--- config.mk ---
export PLATFORM = asap7
export DESIGN_NAME = div_arbiter
export DESIGN_NICKNAME = d
export VERILOG_FILES = /design/src/rtl/div_arbiter.sv
export SDC_FILE = /design/constraint.sdc
export NUM_CORES = 1
export LEC_CHECK = 0
export BUFFER_PORTS_ARGS = -buffer_cell BUFx2_ASAP7_75t_R
export CORE_UTILIZATION = 46
export CORNER = BC
export CTS_BUF_LIST = BUFx4_ASAP7_75t_R BUFx8_ASAP7_75t_R
export DETAILED_ROUTE_END_ITERATION = 7
export PLACE_DENSITY = 0.92
export SYNTH_ARGS = -nofsm -noshare
export SYNTH_HDL_FRONTEND = slang
export SYNTH_SLANG_ARGS = --single-unit
--- constraint.sdc ---
# times in ps, capacitances in fF
create_clock -name clock -period 179 [get_ports clock]
set_input_delay 35.8 -clock clock [delete_from_list [all_inputs] [get_ports clock]]
set_output_delay 35.8 -clock clock [all_outputs]
set_load 5 [all_outputs]
--- src/rtl/div_arbiter.sv ---
// Two-port round-robin front end for a shared multi-cycle divider, with a per-operation timeout abort.
// Optional last-result cache enabled by defining DIV_ARB_CACHE_EN.
module div_arbiter #(
  parameter int WIDTH   = 32,
  parameter int TIMEOUT = 64
) (
  input  logic             clock,
  input  logic             reset_n,
  input  logic             req0_valid,
  output logic             req0_ready,
  input  logic [WIDTH-1:0] req0_a,
  input  logic [WIDTH-1:0] req0_b,
  input  logic             req0_signed_a,
  input  logic             req0_signed_b,
  input  logic             req1_valid,
  output logic             req1_ready,
  input  logic [WIDTH-1:0] req1_a,
  input  logic [WIDTH-1:0] req1_b,
  input  logic             req1_signed_a,
  input  logic             req1_signed_b,
  output logic             resp0_valid,
  output logic [WIDTH-1:0] resp0_quotient,
  output logic [WIDTH-1:0] resp0_remainder,
  output logic             resp0_error,
  output logic             resp1_valid,
  output logic [WIDTH-1:0] resp1_quotient,
  output logic [WIDTH-1:0] resp1_remainder,
  output logic             resp1_error,
  output logic [WIDTH-1:0] div_input_a,
  output logic [WIDTH-1:0] div_input_b,
  output logic             div_signed_a,
  output logic             div_signed_b,
  output logic             div_enable,
  input  logic [WIDTH-1:0] div_quotient,
  input  logic [WIDTH-1:0] div_remainder,
  input  logic             div_data_valid
);

  typedef enum logic [1:0] {IDLE, BUSY, RESP} state_t;

  localparam int CNT_W = (TIMEOUT > 1) ? $clog2(TIMEOUT) : 1;
  localparam logic [CNT_W-1:0] CNT_LAST = CNT_W'(TIMEOUT - 1);

  state_t           state;
  logic             owner;
  logic             last_grant;
  logic [CNT_W-1:0] busy_cnt;
  logic [WIDTH-1:0] op_a, op_b, res_q, res_r;
  logic             op_sa, op_sb, res_err;

  logic             grant, accept, cache_hit;
  logic [WIDTH-1:0] sel_a, sel_b, cache_q, cache_r;
  logic             sel_sa, sel_sb;

  // Round-robin: on contention the port not served last wins.
  always_comb begin
    grant = 1'b0;
    if (req0_valid && req1_valid) grant = ~last_grant;
    else if (req1_valid)          grant = 1'b1;
  end

  assign accept     = (state == IDLE) && (req0_valid || req1_valid);
  assign req0_ready = (state == IDLE) && req0_valid && !grant;
  assign req1_ready = (state == IDLE) && req1_valid && grant;

  assign sel_a  = grant ? req1_a        : req0_a;
  assign sel_b  = grant ? req1_b        : req0_b;
  assign sel_sa = grant ? req1_signed_a : req0_signed_a;
  assign sel_sb = grant ? req1_signed_b : req0_signed_b;

`ifdef DIV_ARB_CACHE_EN
  logic             cache_vld;
  logic [WIDTH-1:0] cache_a, cache_b;
  logic             cache_sa, cache_sb;

  assign cache_hit = cache_vld && (cache_a == sel_a) && (cache_b == sel_b) &&
                     (cache_sa == sel_sa) && (cache_sb == sel_sb);

  // Only divider successes are remembered; timeouts leave the cache untouched.
  always_ff @(posedge clock or negedge reset_n) begin
    if (!reset_n) begin
      cache_vld <= 1'b0;
      cache_a   <= '0;
      cache_b   <= '0;
      cache_sa  <= 1'b0;
      cache_sb  <= 1'b0;
      cache_q   <= '0;
      cache_r   <= '0;
    end else if (state == BUSY && div_data_valid) begin
      cache_vld <= 1'b1;
      cache_a   <= op_a;
      cache_b   <= op_b;
      cache_sa  <= op_sa;
      cache_sb  <= op_sb;
      cache_q   <= div_quotient;
      cache_r   <= div_remainder;
    end
  end
`else
  assign cache_hit = 1'b0;
  assign cache_q   = '0;
  assign cache_r   = '0;
`endif

  always_ff @(posedge clock or negedge reset_n) begin
    if (!reset_n) begin
      state      <= IDLE;
      owner      <= 1'b0;
      last_grant <= 1'b1;
      busy_cnt   <= '0;
      op_a       <= '0;
      op_b       <= '0;
      op_sa      <= 1'b0;
      op_sb      <= 1'b0;
      res_q      <= '0;
      res_r      <= '0;
      res_err    <= 1'b0;
    end else begin
      case (state)
        IDLE: begin
          if (accept) begin
            owner      <= grant;
            last_grant <= grant;
            op_a       <= sel_a;
            op_b       <= sel_b;
            op_sa      <= sel_sa;
            op_sb      <= sel_sb;
            busy_cnt   <= '0;
            if (cache_hit) begin
              res_q   <= cache_q;
              res_r   <= cache_r;
              res_err <= 1'b0;
              state   <= RESP;
            end else begin
              state <= BUSY;
            end
          end
        end
        // A result arriving on the final allowed cycle still counts as success.
        BUSY: begin
          if (div_data_valid) begin
            res_q   <= div_quotient;
            res_r   <= div_remainder;
            res_err <= 1'b0;
            state   <= RESP;
          end else if (busy_cnt == CNT_LAST) begin
            res_q   <= '0;
            res_r   <= '0;
            res_err <= 1'b1;
            state   <= RESP;
          end else begin
            busy_cnt <= busy_cnt + 1'b1;
          end
        end
        RESP: begin
          busy_cnt <= '0;
          state    <= IDLE;
        end
        default: state <= IDLE;
      endcase
    end
  end

  // RESP always leaves the divider disabled for at least one cycle before the next start.
  assign div_enable   = (state == BUSY);
  assign div_input_a  = op_a;
  assign div_input_b  = op_b;
  assign div_signed_a = op_sa;
  assign div_signed_b = op_sb;

  assign resp0_valid     = (state == RESP) && !owner;
  assign resp1_valid     = (state == RESP) && owner;
  assign resp0_quotient  = resp0_valid ? res_q : '0;
  assign resp0_remainder = resp0_valid ? res_r : '0;
  assign resp0_error     = resp0_valid && res_err;
  assign resp1_quotient  = resp1_valid ? res_q : '0;
  assign resp1_remainder = resp1_valid ? res_r : '0;
  assign resp1_error     = resp1_valid && res_err;

endmodule

# Word level (Yosys, flattened, before mapping)
# Index checks and enable logic that the tools add are counted.
totals:
  n_memories: 0
  ram_bits: 0
  out_inout_bits: 201
  word_cells: 63
  latchBits: 0
  ff_bits: 141
  romBits: 0
op_classes:
  n_eq_ne: 7
  add_sub_neg: 1
  div_mod_pow: 0
  n_lt_le_gt_ge: 0
  reduce_logical: 20
  n_mul: 0
  mux: 23
  bitwise_logic: 1
  shift: 0
ops:
  columns: ["op", "count"]
  rows:
  - ["two-way mux 32 bit", 9]
  - ["two-way mux 6 bit", 3]
  - ["case mux 6 bit (3 select lines)", 1]
  - ["logical AND 1 bit", 10]
  - ["adder 6 x 1 -> 6 bit, second input constant", 1]
  - ["equality test 6 bit, second input constant", 1]
  - ["two-way mux 1 bit", 6]
  - ["two-way mux 2 bit", 3]
  - ["!= test 2 bit, second input constant", 3]
  - ["AND reduction 2 bit", 3]
  - ["case mux 2 bit (2 select lines)", 1]
  - ["AND reduction 4 bit", 1]
  - ["!= test 3 x 1 -> 1 bit, second input constant", 1]
  - ["nonzero test 3 bit", 1]
  - ["equality test 2 x 1 -> 1 bit, second input constant", 1]
  - ["equality test 2 bit, second input constant", 1]
  - ["logical NOT 1 bit", 2]
  - ["logical NOT 2 bit", 1]
  - ["nonzero test 2 bit", 1]
  - ["logical OR 1 bit", 1]
  - ["NOT 1 bit", 1]

# Longest topological paths before layout
# Gate-level depths: netlist of the first run.
depth:
  ltp_word: 4
  mapped_depth: 8
  mapped_depth_nobuf: 5

# Worst setup path before layout of the first run
# Ideal clock, no wire load.
synth_path:
  path_kind: "flip-flop to output port"
  start: "register state[0]"
  end: "output resp1_quotient[23]"
  arrival_time_ps: 167.7
  path_slack_ps: -24.5
  path_stages_with_launch: 7
  path_buffers: 3
  cell_sequence: "DFFASRHQNx1 BUFx4f INVx4 OR3x1 BUFx3 BUFx2 NOR2x1"
synth_via:
  elab_chain_len: 3
synth_rtl:
  columns: ["item", "line", "rtl"]
  rows:
  - ["start: declaration", "44", "state_t state;"]
  - ["start signal: assignment", "107", "state <= IDLE;"]
  - ["start signal: assignment", "133", "state <= RESP;"]
  - ["start signal: assignment", "135", "state <= BUSY;"]
  - ["equality test 2 bit", "172", "assign resp1_valid = (state == RESP) && owner;"]
  - ["logical AND 1 bit", "172", null]
  - ["two-way mux 32 bit", "176", "assign resp1_quotient = resp1_valid ? res_q : '0;"]
  - ["end: declaration", "26", "output logic [WIDTH-1:0] resp1_quotient,"]
# No other way between the ends.

# Worst setup path in the final report of the first run
layout_path:
  start: "register state[0]"
  end: "output resp1_remainder[18]"
layout_via:
  elab_chain_len: 3
layout_rtl:
  columns: ["item", "line", "rtl"]
  rows:
  - ["equality test 2 bit", "172", null]
  - ["logical AND 1 bit", "172", null]
  - ["two-way mux 32 bit", "177", "assign resp1_remainder = resp1_valid ? res_r : '0;"]
  - ["end: declaration", "27", "output logic [WIDTH-1:0] resp1_remainder,"]
# No other way between the ends.

==> impl_metrics.toml, run 1 <==
[timing]
clock_skew_ps = 3.787
setup_viol = 275
setup_slack_ps = -82.45
slew_headroom = 0.6723
tightest_slew_ps = 104.9
hold_viol = 0
rsz0062_at_grt = "true"
fmax_mhz = 3825
min_period_ps = 261.5
maxSlewViolCount = 0
post-route-period-util = 1.461

[min_path]
hold_class = "in -> reg"

[layout]
postLayoutCoreUtil = 0.8032
fin_nets = 1757
syn_to_final_growth_pct = 71.17
drive_gt1_frac = 0.6084
n_antenna_cell = 0

[run]
maxCapViolations = 0

[pwr]
clkPwrFrac = 0.108
p_int_mw = 5.146
p_sw_frac = 0.4348
p_per_area_mw_per_mm2 = 45750
combinationalPowerShare = 0.573
p_seq_frac = 0.319
power_mw = 9.105
p_sw_mw = 3.959
ir_drop_v = 0.01744
power_leakage_nw = 126.6

[cts]
clk_latency_ps = 58
cts_tree = "built"
htreeDepth = 4
cts_root_buf = "BUFx4"
cts_sinks = 141
cts_buffers = 17
cts.clk_slew.worst_paths_ps = 16
clk_path_buf_depth = 2

[grt]
grt_pass1_vias = 10800
grt-ovfl-total = 0
grt_pass1_wl_um = 5879
grt_max_degree = 60
gr-usage-all-layers = 0.1431

[synthesis]
synthTopCellsByCount = "INVx1 (142), DFFASRHQNx1 (141), NOR2x1 (131), AO21x1 (73), OA211x2 (69)"
synth_area_um2 = 116.3
synth_cells = 871
yosysSeqAreaShare = 0.4597
synth_most_common_cell = "INVx1"
ys_async_sr_fraction = 1.000
ys_seq_elements = 141
synth_cell_type_count = 29
synth_warnings = 1
synthDominantCellAreaShare = 0.4597
synth_area_leader_cell = "DFFASRHQNx1"
ys.flop_type = "DFFASRHQNx1"
synth_area_leaders = "DFFASRHQNx1 (46%), NOR2x1 (9.9%), OA211x2 (6.9%), AO32x1 (6.4%), OA21x2 (6.0%)"
synth_area_per_cell_um2 = 0.1335

[floorplanning]
initial_core_util = 0.4692
die_h_um = 17.90
ioPinCount = 402
dieArea_um2 = 320.3
core-area_um2 = 247.8
die_w_um = 17.90
num_rows = 58

[placed_design]
hpwl_um = 2553
place.gp.congestion = 0.5903
portBuffers = 401

[worst_setup_path]
cpPeakStageDelay_ps = 54
crit_slowest_cell = "DFFASRHQNx1"
cp-end-kind = "output port"
path_cells = "INVx5, OR3x4, BUFx6f, NOR2x2, BUFx2"
arrival_ps = 226
crit_type = "reg -> out"
critPathLaunchType = "register"
cp_max_fo = 6
required_ps = 143

[route]
drc = 0
first_pass_iters = 4
final_antenna_net_count = 0
wl_per_cell_um = 2.693
drt-total-wl_um = 4535
vias = 12220
vias_per_cell = 7.255
drt_iter0_markers = 307

[status]
violations = "setup timing"
status = "finished with violations"
through the flow:
step | area [µm²] | hold slack [ps] | instances | TNS (ps) | setup WS [ps]
3_3_place_gp | 161.3 | 40.97 | 1504 | -1705 | -17.70
4_1_cts | 181.0 | 1.282 | 1633 | -11937 | -77.97
2_1_floorplan | 128.9 | 10.01 | 1011 | -294.6 | -2.710
6_report | 199.0 | 3.143 | 1684 | -15967 | -82.45
5_1_grt | 199.0 | 0.3527 | 1684 | -17381 | -88.69
3_5_place_dp | 161.3 | 40.73 | 1504 | -2016 | -21.77
timing repair:
item / CTS / global route
pin swaps: 55 / 16
resized for setup: 275 / 309
hold buffers: 66 / 8
cloned: 13 / 24
endpoints found under the setup margin: 196 / 274
setup buffers: 21 / 23
hold endpoints to repair: 80 / 8
power by group through the flow:
| stage | combinational, mW | clock, mW | sequential (mW) |
|---|---|---|---|
| floorplan | 2.92 | 0 | 2.67 |
| global placement | 3.66 | 0 | 2.74 |
| detailed placement | 3.71 | 0 | 2.76 |
| CTS | 4.13 | 0.976 | 2.74 |
| global route | 5.34 | 1.02 | 2.92 |
| finish | 5.22 | 0.983 | 2.91 |
cell usage in the layout (no fill, tap or decap), types with 2 or more instances in the layout:
master	Yosys	final
INVx1	142	138
AO21x1	73	73
AOI22x1	2	2
NOR2x1	131	17
OR2x2	2	2
BUFx12f	0	31
NAND2x2	2	48
AND4x1	2	2
OR3x2	0	3
BUFx24	0	5
AND5x1	2	2
OAI21x1	5	5
INVx5	0	7
NAND2x1	66	20
OR3x1	8	6
INVx4	1	3
BUFx3	10	56
BUFx16f	0	4
AO32x1	64	64
BUFx4	0	2
AND3x1	3	2
OA211x2	69	69
OA21x2	68	68
INVx3	0	7
TIEHIx1	1	141
INVx2	1	2
BUFx6f	6	161
BUFx8	0	16
BUFx2	63	344
OR3x4	0	2
NOR2x2	0	114
DFFASRHQNx1	141	141
AND2x2	3	2
critical path, delay by kind of cell (launching register included):
family,cells,cell delay [ps]
flip-flops,1,54
AND/OR/NAND/NOR,2,54
buffers and inverters,3,55
path summary, 6_finish.rpt:
| path | slack, ps | cells after the start | from | end |
|---|---|---|---|---|
| setup / recovery | -82 | 5 | state[0]$_DFFE_PN0P_ | resp1_remainder[18] |
| hold / removal | 3 | 3 | div_remainder[12] | res_r[12]$_DFFE_PN0P_ |
| setup reg to reg | -67 | 11 | state[1]$_DFFE_PN0P_ | res_q[6]$_DFFE_PN0P_ |
| hold reg to reg | 49 | 2 | div_input_a[21]$_DFFE_PN0P_ | div_input_a[21]$_DFFE_PN0P_ |
| max in group asynchronous | 133 | 3 | reset_n | div_input_b[21]$_DFFE_PN0P_ |
| min in group asynchronous | 9 | 3 | reset_n | busy_cnt[4]$_DFFE_PN0P_ |
cell type report:
class | instances | area (µm²)
clock inverter | 13 | 1.108
clock buffer | 18 | 3.003
tap | 116 | 3.383
sequential | 141 | 53.45
fill | 828 | 48.77
timing repair buffer | 603 | 65.38
inverter | 144 | 6.532
multi-input combinational | 508 | 59.98
tie | 141 | 6.167
state kept, by name, summed over array words and instances, names as in the netlist:
signal,count
res_err,1
last_grant,1
div_signed_b,1
state,2
res_r,32
div_input_a,32
div_input_b,32
busy_cnt,6
owner,1
res_q,32
div_signed_a,1
layer usage:
layer  wire (µm)  global-route usage  vias up
M2          1248              0.3019     6287
M6             0                   0        2
M7             0                   0        -
M1             -                   -     4138
M4           841             0.07755      235
M5           212             0.04002        4
M3          2231              0.2857     1552
cells by family after synthesis:
| family | synth area share |
|---|---|
| xor+xnor | 0.001379 |
| other cells | 0.0003762 |
| simple gates | 0.1714 |
| buf+inv | 0.1102 |
| flops | 0.4597 |
| compound gates | 0.2568 |
No activity file was read; power rests on OpenSTA's default activity.
==> run 2: changes to the inputs <==
Settings changed: RECOVER_POWER set to 50.
==> impl_metrics.toml, run 2 (synthesis gave the netlist of run 1 again) <==
[cts]
htreeDepth = 4
clk_path_buf_depth = 2
cts_buffers = 17
cts_sinks = 141
clk_latency_ps = 58
cts_root_buf = "BUFx4"
cts.clk_slew.worst_paths_ps = 15
cts_tree = "built"

[layout]
final_cells = 1684
drive_gt1_frac = 0.6084
syn_to_final_growth_pct = 70.47
n_antenna_cell = 0
layout_commonest_cell = "BUFx2"
fin_area_um2 = 198.2
fin_nets = 1757
final_cell_mix = "BUFx2 (348), BUFx6f (160), DFFASRHQNx1 (141), TIEHIx1 (141), INVx1 (138)"

[worst_setup_path]
r2r_cells = 11
arrival_ps = 226
critPathLaunchType = "register"
cp_max_fo = 6
crit-reg2reg-launch = "state[1]$_DFFE_PN0P_"
required_ps = 143
crit_start = "state[0]$_DFFE_PN0P_"
cp-end-kind = "output port"
crit_type = "reg -> out"

[timing]
slew_headroom = 0.4047
min_period_ps = 261.5
setup_slack_ps = -82.53
post-route-period-util = 1.461
tightest_slew_ps = 190.5
hold_slack_ps = 3.291
maxSlewViolCount = 0
fmax_mhz = 3824
hold_viol = 0
rsz0062_at_grt = "true"
clock_skew_ps = 3.727
setup_viol = 275

[run]
maxCapViolations = 0

[grt]
grt-ovfl-total = 0
gr-usage-all-layers = 0.1431
grt_max_degree = 60
grt_pass1_vias = 10800
grt_pass1_wl_um = 5879

[route]
vias = 12180
vias_per_cell = 7.230
drt_iter0_markers = 312
wl_per_cell_um = 2.691
drt-total-wl_um = 4531
wl_m2_um = 1252
dr_wl_m3_um = 2217
drc = 0
first_pass_iters = 4
final_antenna_net_count = 0
wl_m4_um = 841

[min_path]
whs_path_depth = 3
hold_class = "in -> reg"
hold_path.startpoint = "div_remainder[12]"

[pwr]
power_leakage_nw = 125.6
p_per_area_mw_per_mm2 = 45910
p_sw_mw = 3.959
combinationalPowerShare = 0.572
power_mw = 9.099
p_int_mw = 5.140
ir_drop_v = 0.01744
p_seq_frac = 0.320
clkPwrFrac = 0.108
p_sw_frac = 0.4351

[floorplanning]
dieArea_um2 = 320.3
ioPinCount = 402
core-area_um2 = 247.8
die_w_um = 17.90
die_h_um = 17.90
initial_core_util = 0.4692
num_rows = 58

[placed_design]
portBuffers = 401
dpl.cell_count = 1504
place_area_um2 = 161.3
hpwl_um = 2553
place.gp.congestion = 0.5903

[status]
status = "finished with violations"
violations = "setup timing"
run 2: cell types whose count changed in the layout (fill, tap and decap cells not counted):
| cell | before | now |
|---|---|---|
| BUFx2 | 344 | 348 |
| BUFx24 | 5 | 3 |
| BUFx3 | 56 | 55 |
| BUFx6f | 161 | 160 |
run 2: metrics by stage:
stage	util	setup TNS, ps	setup WS, ps
floorplan	-	-294.6	-2.710
finish	0.7999	-15950	-82.53
CTS	0.7306	-11937	-77.97
global route	0.7999	-17381	-88.69
detailed placement	0.6511	-2016	-21.77
global placement	0.6511	-1705	-17.70
run 2: worst max-delay path: stages (launching register included):
cell	delay, ps
DFFASRHQNx1	54
INVx5	11
OR3x4	45
BUFx6f	24
NOR2x2	9
BUFx2	21
run 2: layout make-up:
class                      count  area [µm²]
inverter                     144       6.532
tie                          141       6.167
timing repair buffer         603       64.56
tap                          116       3.383
multi-input combinational    508       59.98
clock buffer                  18       3.003
clock inverter                13       1.108
sequential                   141       53.45
fill                         832       49.59
run 2: power by group through the flow:
stage | logic [mW] | clock network (mW) | registers (mW)
after global routing | 5.33 | 1.02 | 2.93
after global placement | 3.66 | 0 | 2.74
final | 5.21 | 0.983 | 2.91
after CTS | 4.13 | 0.976 | 2.74
after detailed placement | 3.71 | 0 | 2.76
after floorplan | 2.92 | 0 | 2.67
run 2: layer usage:
metal	part of all wire	global-route usage
M3	0.49	0.2857
M5	0.048	0.04002
M6	0	0
M2	0.28	0.3019
M4	0.19	0.07755
M7	0	0
run 2: path summary, 6_finish.rpt:
kind                                          endpoint  slack [ps]
max                                resp1_remainder[18]         -83
min                              res_r[12]$_DFFE_PN0P_           3
max reg2reg                       res_q[6]$_DFFE_PN0P_         -66
min reg2reg                div_input_a[21]$_DFFE_PN0P_          49
max in group asynchronous  div_input_b[21]$_DFFE_PN0P_          90
min in group asynchronous         res_q[7]$_DFFE_PN0P_          14
run 2: repair_timing:
action                                 4_1_cts  5_1_grt
resized for setup                          275      309
hold buffers                                66        8
gates cloned                                13       24
endpoints found under the hold margin       80        8
setup buffers                               21       23
setup endpoints to repair                  196      274
pin swaps                                   55       16
==> run 3: changes to the inputs <==
Settings changed: PLACE_DENSITY 0.92 to not set, PLACE_DENSITY_LB_ADDON set to 0.15.
==> impl_metrics.toml, run 3 (synthesis gave the netlist of run 1 again) <==
[status]
status = "finished with violations"
violations = "setup timing"

[run]
maxCapViolations = 0

[worst_setup_path]
crit_slowest_cell = "DFFASRHQNx1"
arrival_ps = 224
cp.buffers_inverters = 3
critPathLaunchType = "register"
critPathTopFamily = "buffers and inverters"
cpPeakStageDelay_ps = 53
path_cells = "INVx5, OR3x4, BUFx6f, NOR2x2, BUFx2"
cp-end-kind = "output port"
required_ps = 143
cp_max_fo = 9
crit_type = "reg -> out"

[timing]
tightest_slew_ps = 100.9
slew_headroom = 0.6848
rsz0062_at_grt = "true"
setup_viol = 271
min_period_ps = 259.6
fmax_mhz = 3853
hold_viol = 0
maxSlewViolCount = 0
post-route-period-util = 1.450
clock_skew_ps = 3.840
setup_slack_ps = -80.56

[route]
vias_per_cell = 6.696
dr_wl_m3_um = 1831
wl_m4_um = 516
drt-total-wl_um = 3708
wl_m2_um = 1134
drt_iter0_markers = 273
wl_per_cell_um = 2.194
final_antenna_net_count = 0
first_pass_iters = 4
drc = 0
vias = 11320

[floorplanning]
dieArea_um2 = 320.3
num_rows = 58
ioPinCount = 402
core-area_um2 = 247.8
die_h_um = 17.90
initial_core_util = 0.4692
die_w_um = 17.90

[layout]
final_cell_mix = "BUFx2 (434), DFFASRHQNx1 (141), TIEHIx1 (141)"
layout_commonest_cell = "BUFx2"
fin_area_um2 = 190.2
n_antenna_cell = 0
drive_gt1_frac = 0.5750
nFillCells = 1151
final_cells = 1690
fin_nets = 1762
syn_to_final_growth_pct = 63.56

[grt]
gr-usage-all-layers = 0.1269
grt-ovfl-total = 0
grt_pass1_vias = 10360
grt_pass1_wl_um = 5307
grt_max_degree = 69

[pwr]
clkPwrFrac = 0.122
p_per_area_mw_per_mm2 = 44410
p_int_mw = 4.838
p_sw_frac = 0.4272
ir_drop_v = 0.01545
power_leakage_nw = 109.7
p_sw_mw = 3.608
p_seq_frac = 0.327
combinationalPowerShare = 0.551

[cts]
cts_root_buf = "BUFx4"
cts_tree = "built"
clk_path_buf_depth = 2
clk_latency_ps = 58
cts_buffers = 17
htreeDepth = 4
cts_sinks = 141
cts.clk_slew.worst_paths_ps = 16

[min_path]
hold_class = "in -> reg"

[placed_design]
hpwl_um = 2395
place_area_um2 = 161.1
pre_cts_ws_ps = -25.71
portBuffers = 401
dpl.cell_count = 1504
place.gp.congestion = 0.5570
-- run 3: cell count changes in the layout (fill, tap and decap cells not counted), sizes merged --
cell	before	now
INV	157	154
OR3	11	9
BUF	621	627
CKINVDC	0	5
-- run 3: tightest hold or removal path: stages --
cell,delay (ps)
BUFx2,10
AO21x1,13
OA21x2,16
-- run 3: routing by layer --
metal  vias up  GRT usage  part of all wire
M1        4145          -                 -
M2        5945     0.2683              0.31
M3         997     0.2516              0.49
M4         224    0.05600              0.14
M5           4    0.05034             0.060
M6           2          0                 0
M7           -          0            0.0011
-- run 3: final timing paths --
| kind | from | slack [ps] | end | cells past startpoint |
|---|---|---|---|---|
| max | state[0]$_DFFE_PN0P_ | -81 | resp1_remainder[20] | 5 |
| min | req0_a[27] | 3 | div_input_a[27]$_DFFE_PN0P_ | 3 |
| max reg2reg | state[0]$_DFFE_PN0P_ | -29 | res_r[12]$_DFFE_PN0P_ | 11 |
| min reg2reg | div_input_b[11]$_DFFE_PN0P_ | 48 | div_input_b[11]$_DFFE_PN0P_ | 2 |
| max in group asynchronous | reset_n | 87 | res_q[22]$_DFFE_PN0P_ | 4 |
| min in group asynchronous | reset_n | 14 | div_input_b[19]$_DFFE_PN0P_ | 3 |
-- run 3: power by group through the flow --
stage,sequential [mW],clock [mW],combinational [mW]
CTS,2.72,1.04,4.18
detailed placement,2.74,0,3.71
floorplan,2.67,0,2.92
finish,2.76,1.03,4.65
global route,2.79,1.08,4.81
global placement,2.73,0,3.68
-- run 3: area by class of cell --
cell class              instances  area (µm²)  share of cell area
repair buffers                610       58.55              0.3079
multi-input cells             506       56.64              0.2979
flip-flops and latches        141       53.45              0.2811
inverters                     144       6.474             0.03404
tie cells                     141       6.167             0.03243
well taps                     116       3.383             0.01779
clock buffers                  17       2.901             0.01526
clock inverters                15       2.581             0.01357
-- run 3: stage by stage --
| stage | total power [mW] | hold WS (ps) | TNS (ps) | utilization |
|---|---|---|---|---|
| 6_report | 8.445 | 2.802 | -12339 | 0.7674 |
| 3_3_place_gp | 6.419 | 43.94 | -2233 | 0.6501 |
| 2_1_floorplan | 5.587 | 10.01 | -294.6 | - |
| 3_5_place_dp | 6.449 | 45.33 | -2509 | 0.6501 |
| 5_1_grt | 8.674 | 0.2446 | -13796 | 0.7674 |
| 4_1_cts | 7.936 | 0.6542 | -12435 | 0.7271 |
-- run 3: repair_timing --
action	in CTS	in global routing
pin swaps	17	44
cloned	10	13
hold buffers	67	30
gates resized for setup	205	118
endpoints found under the setup margin	148	274
setup buffers	15	22
endpoints found under the hold margin	86	30
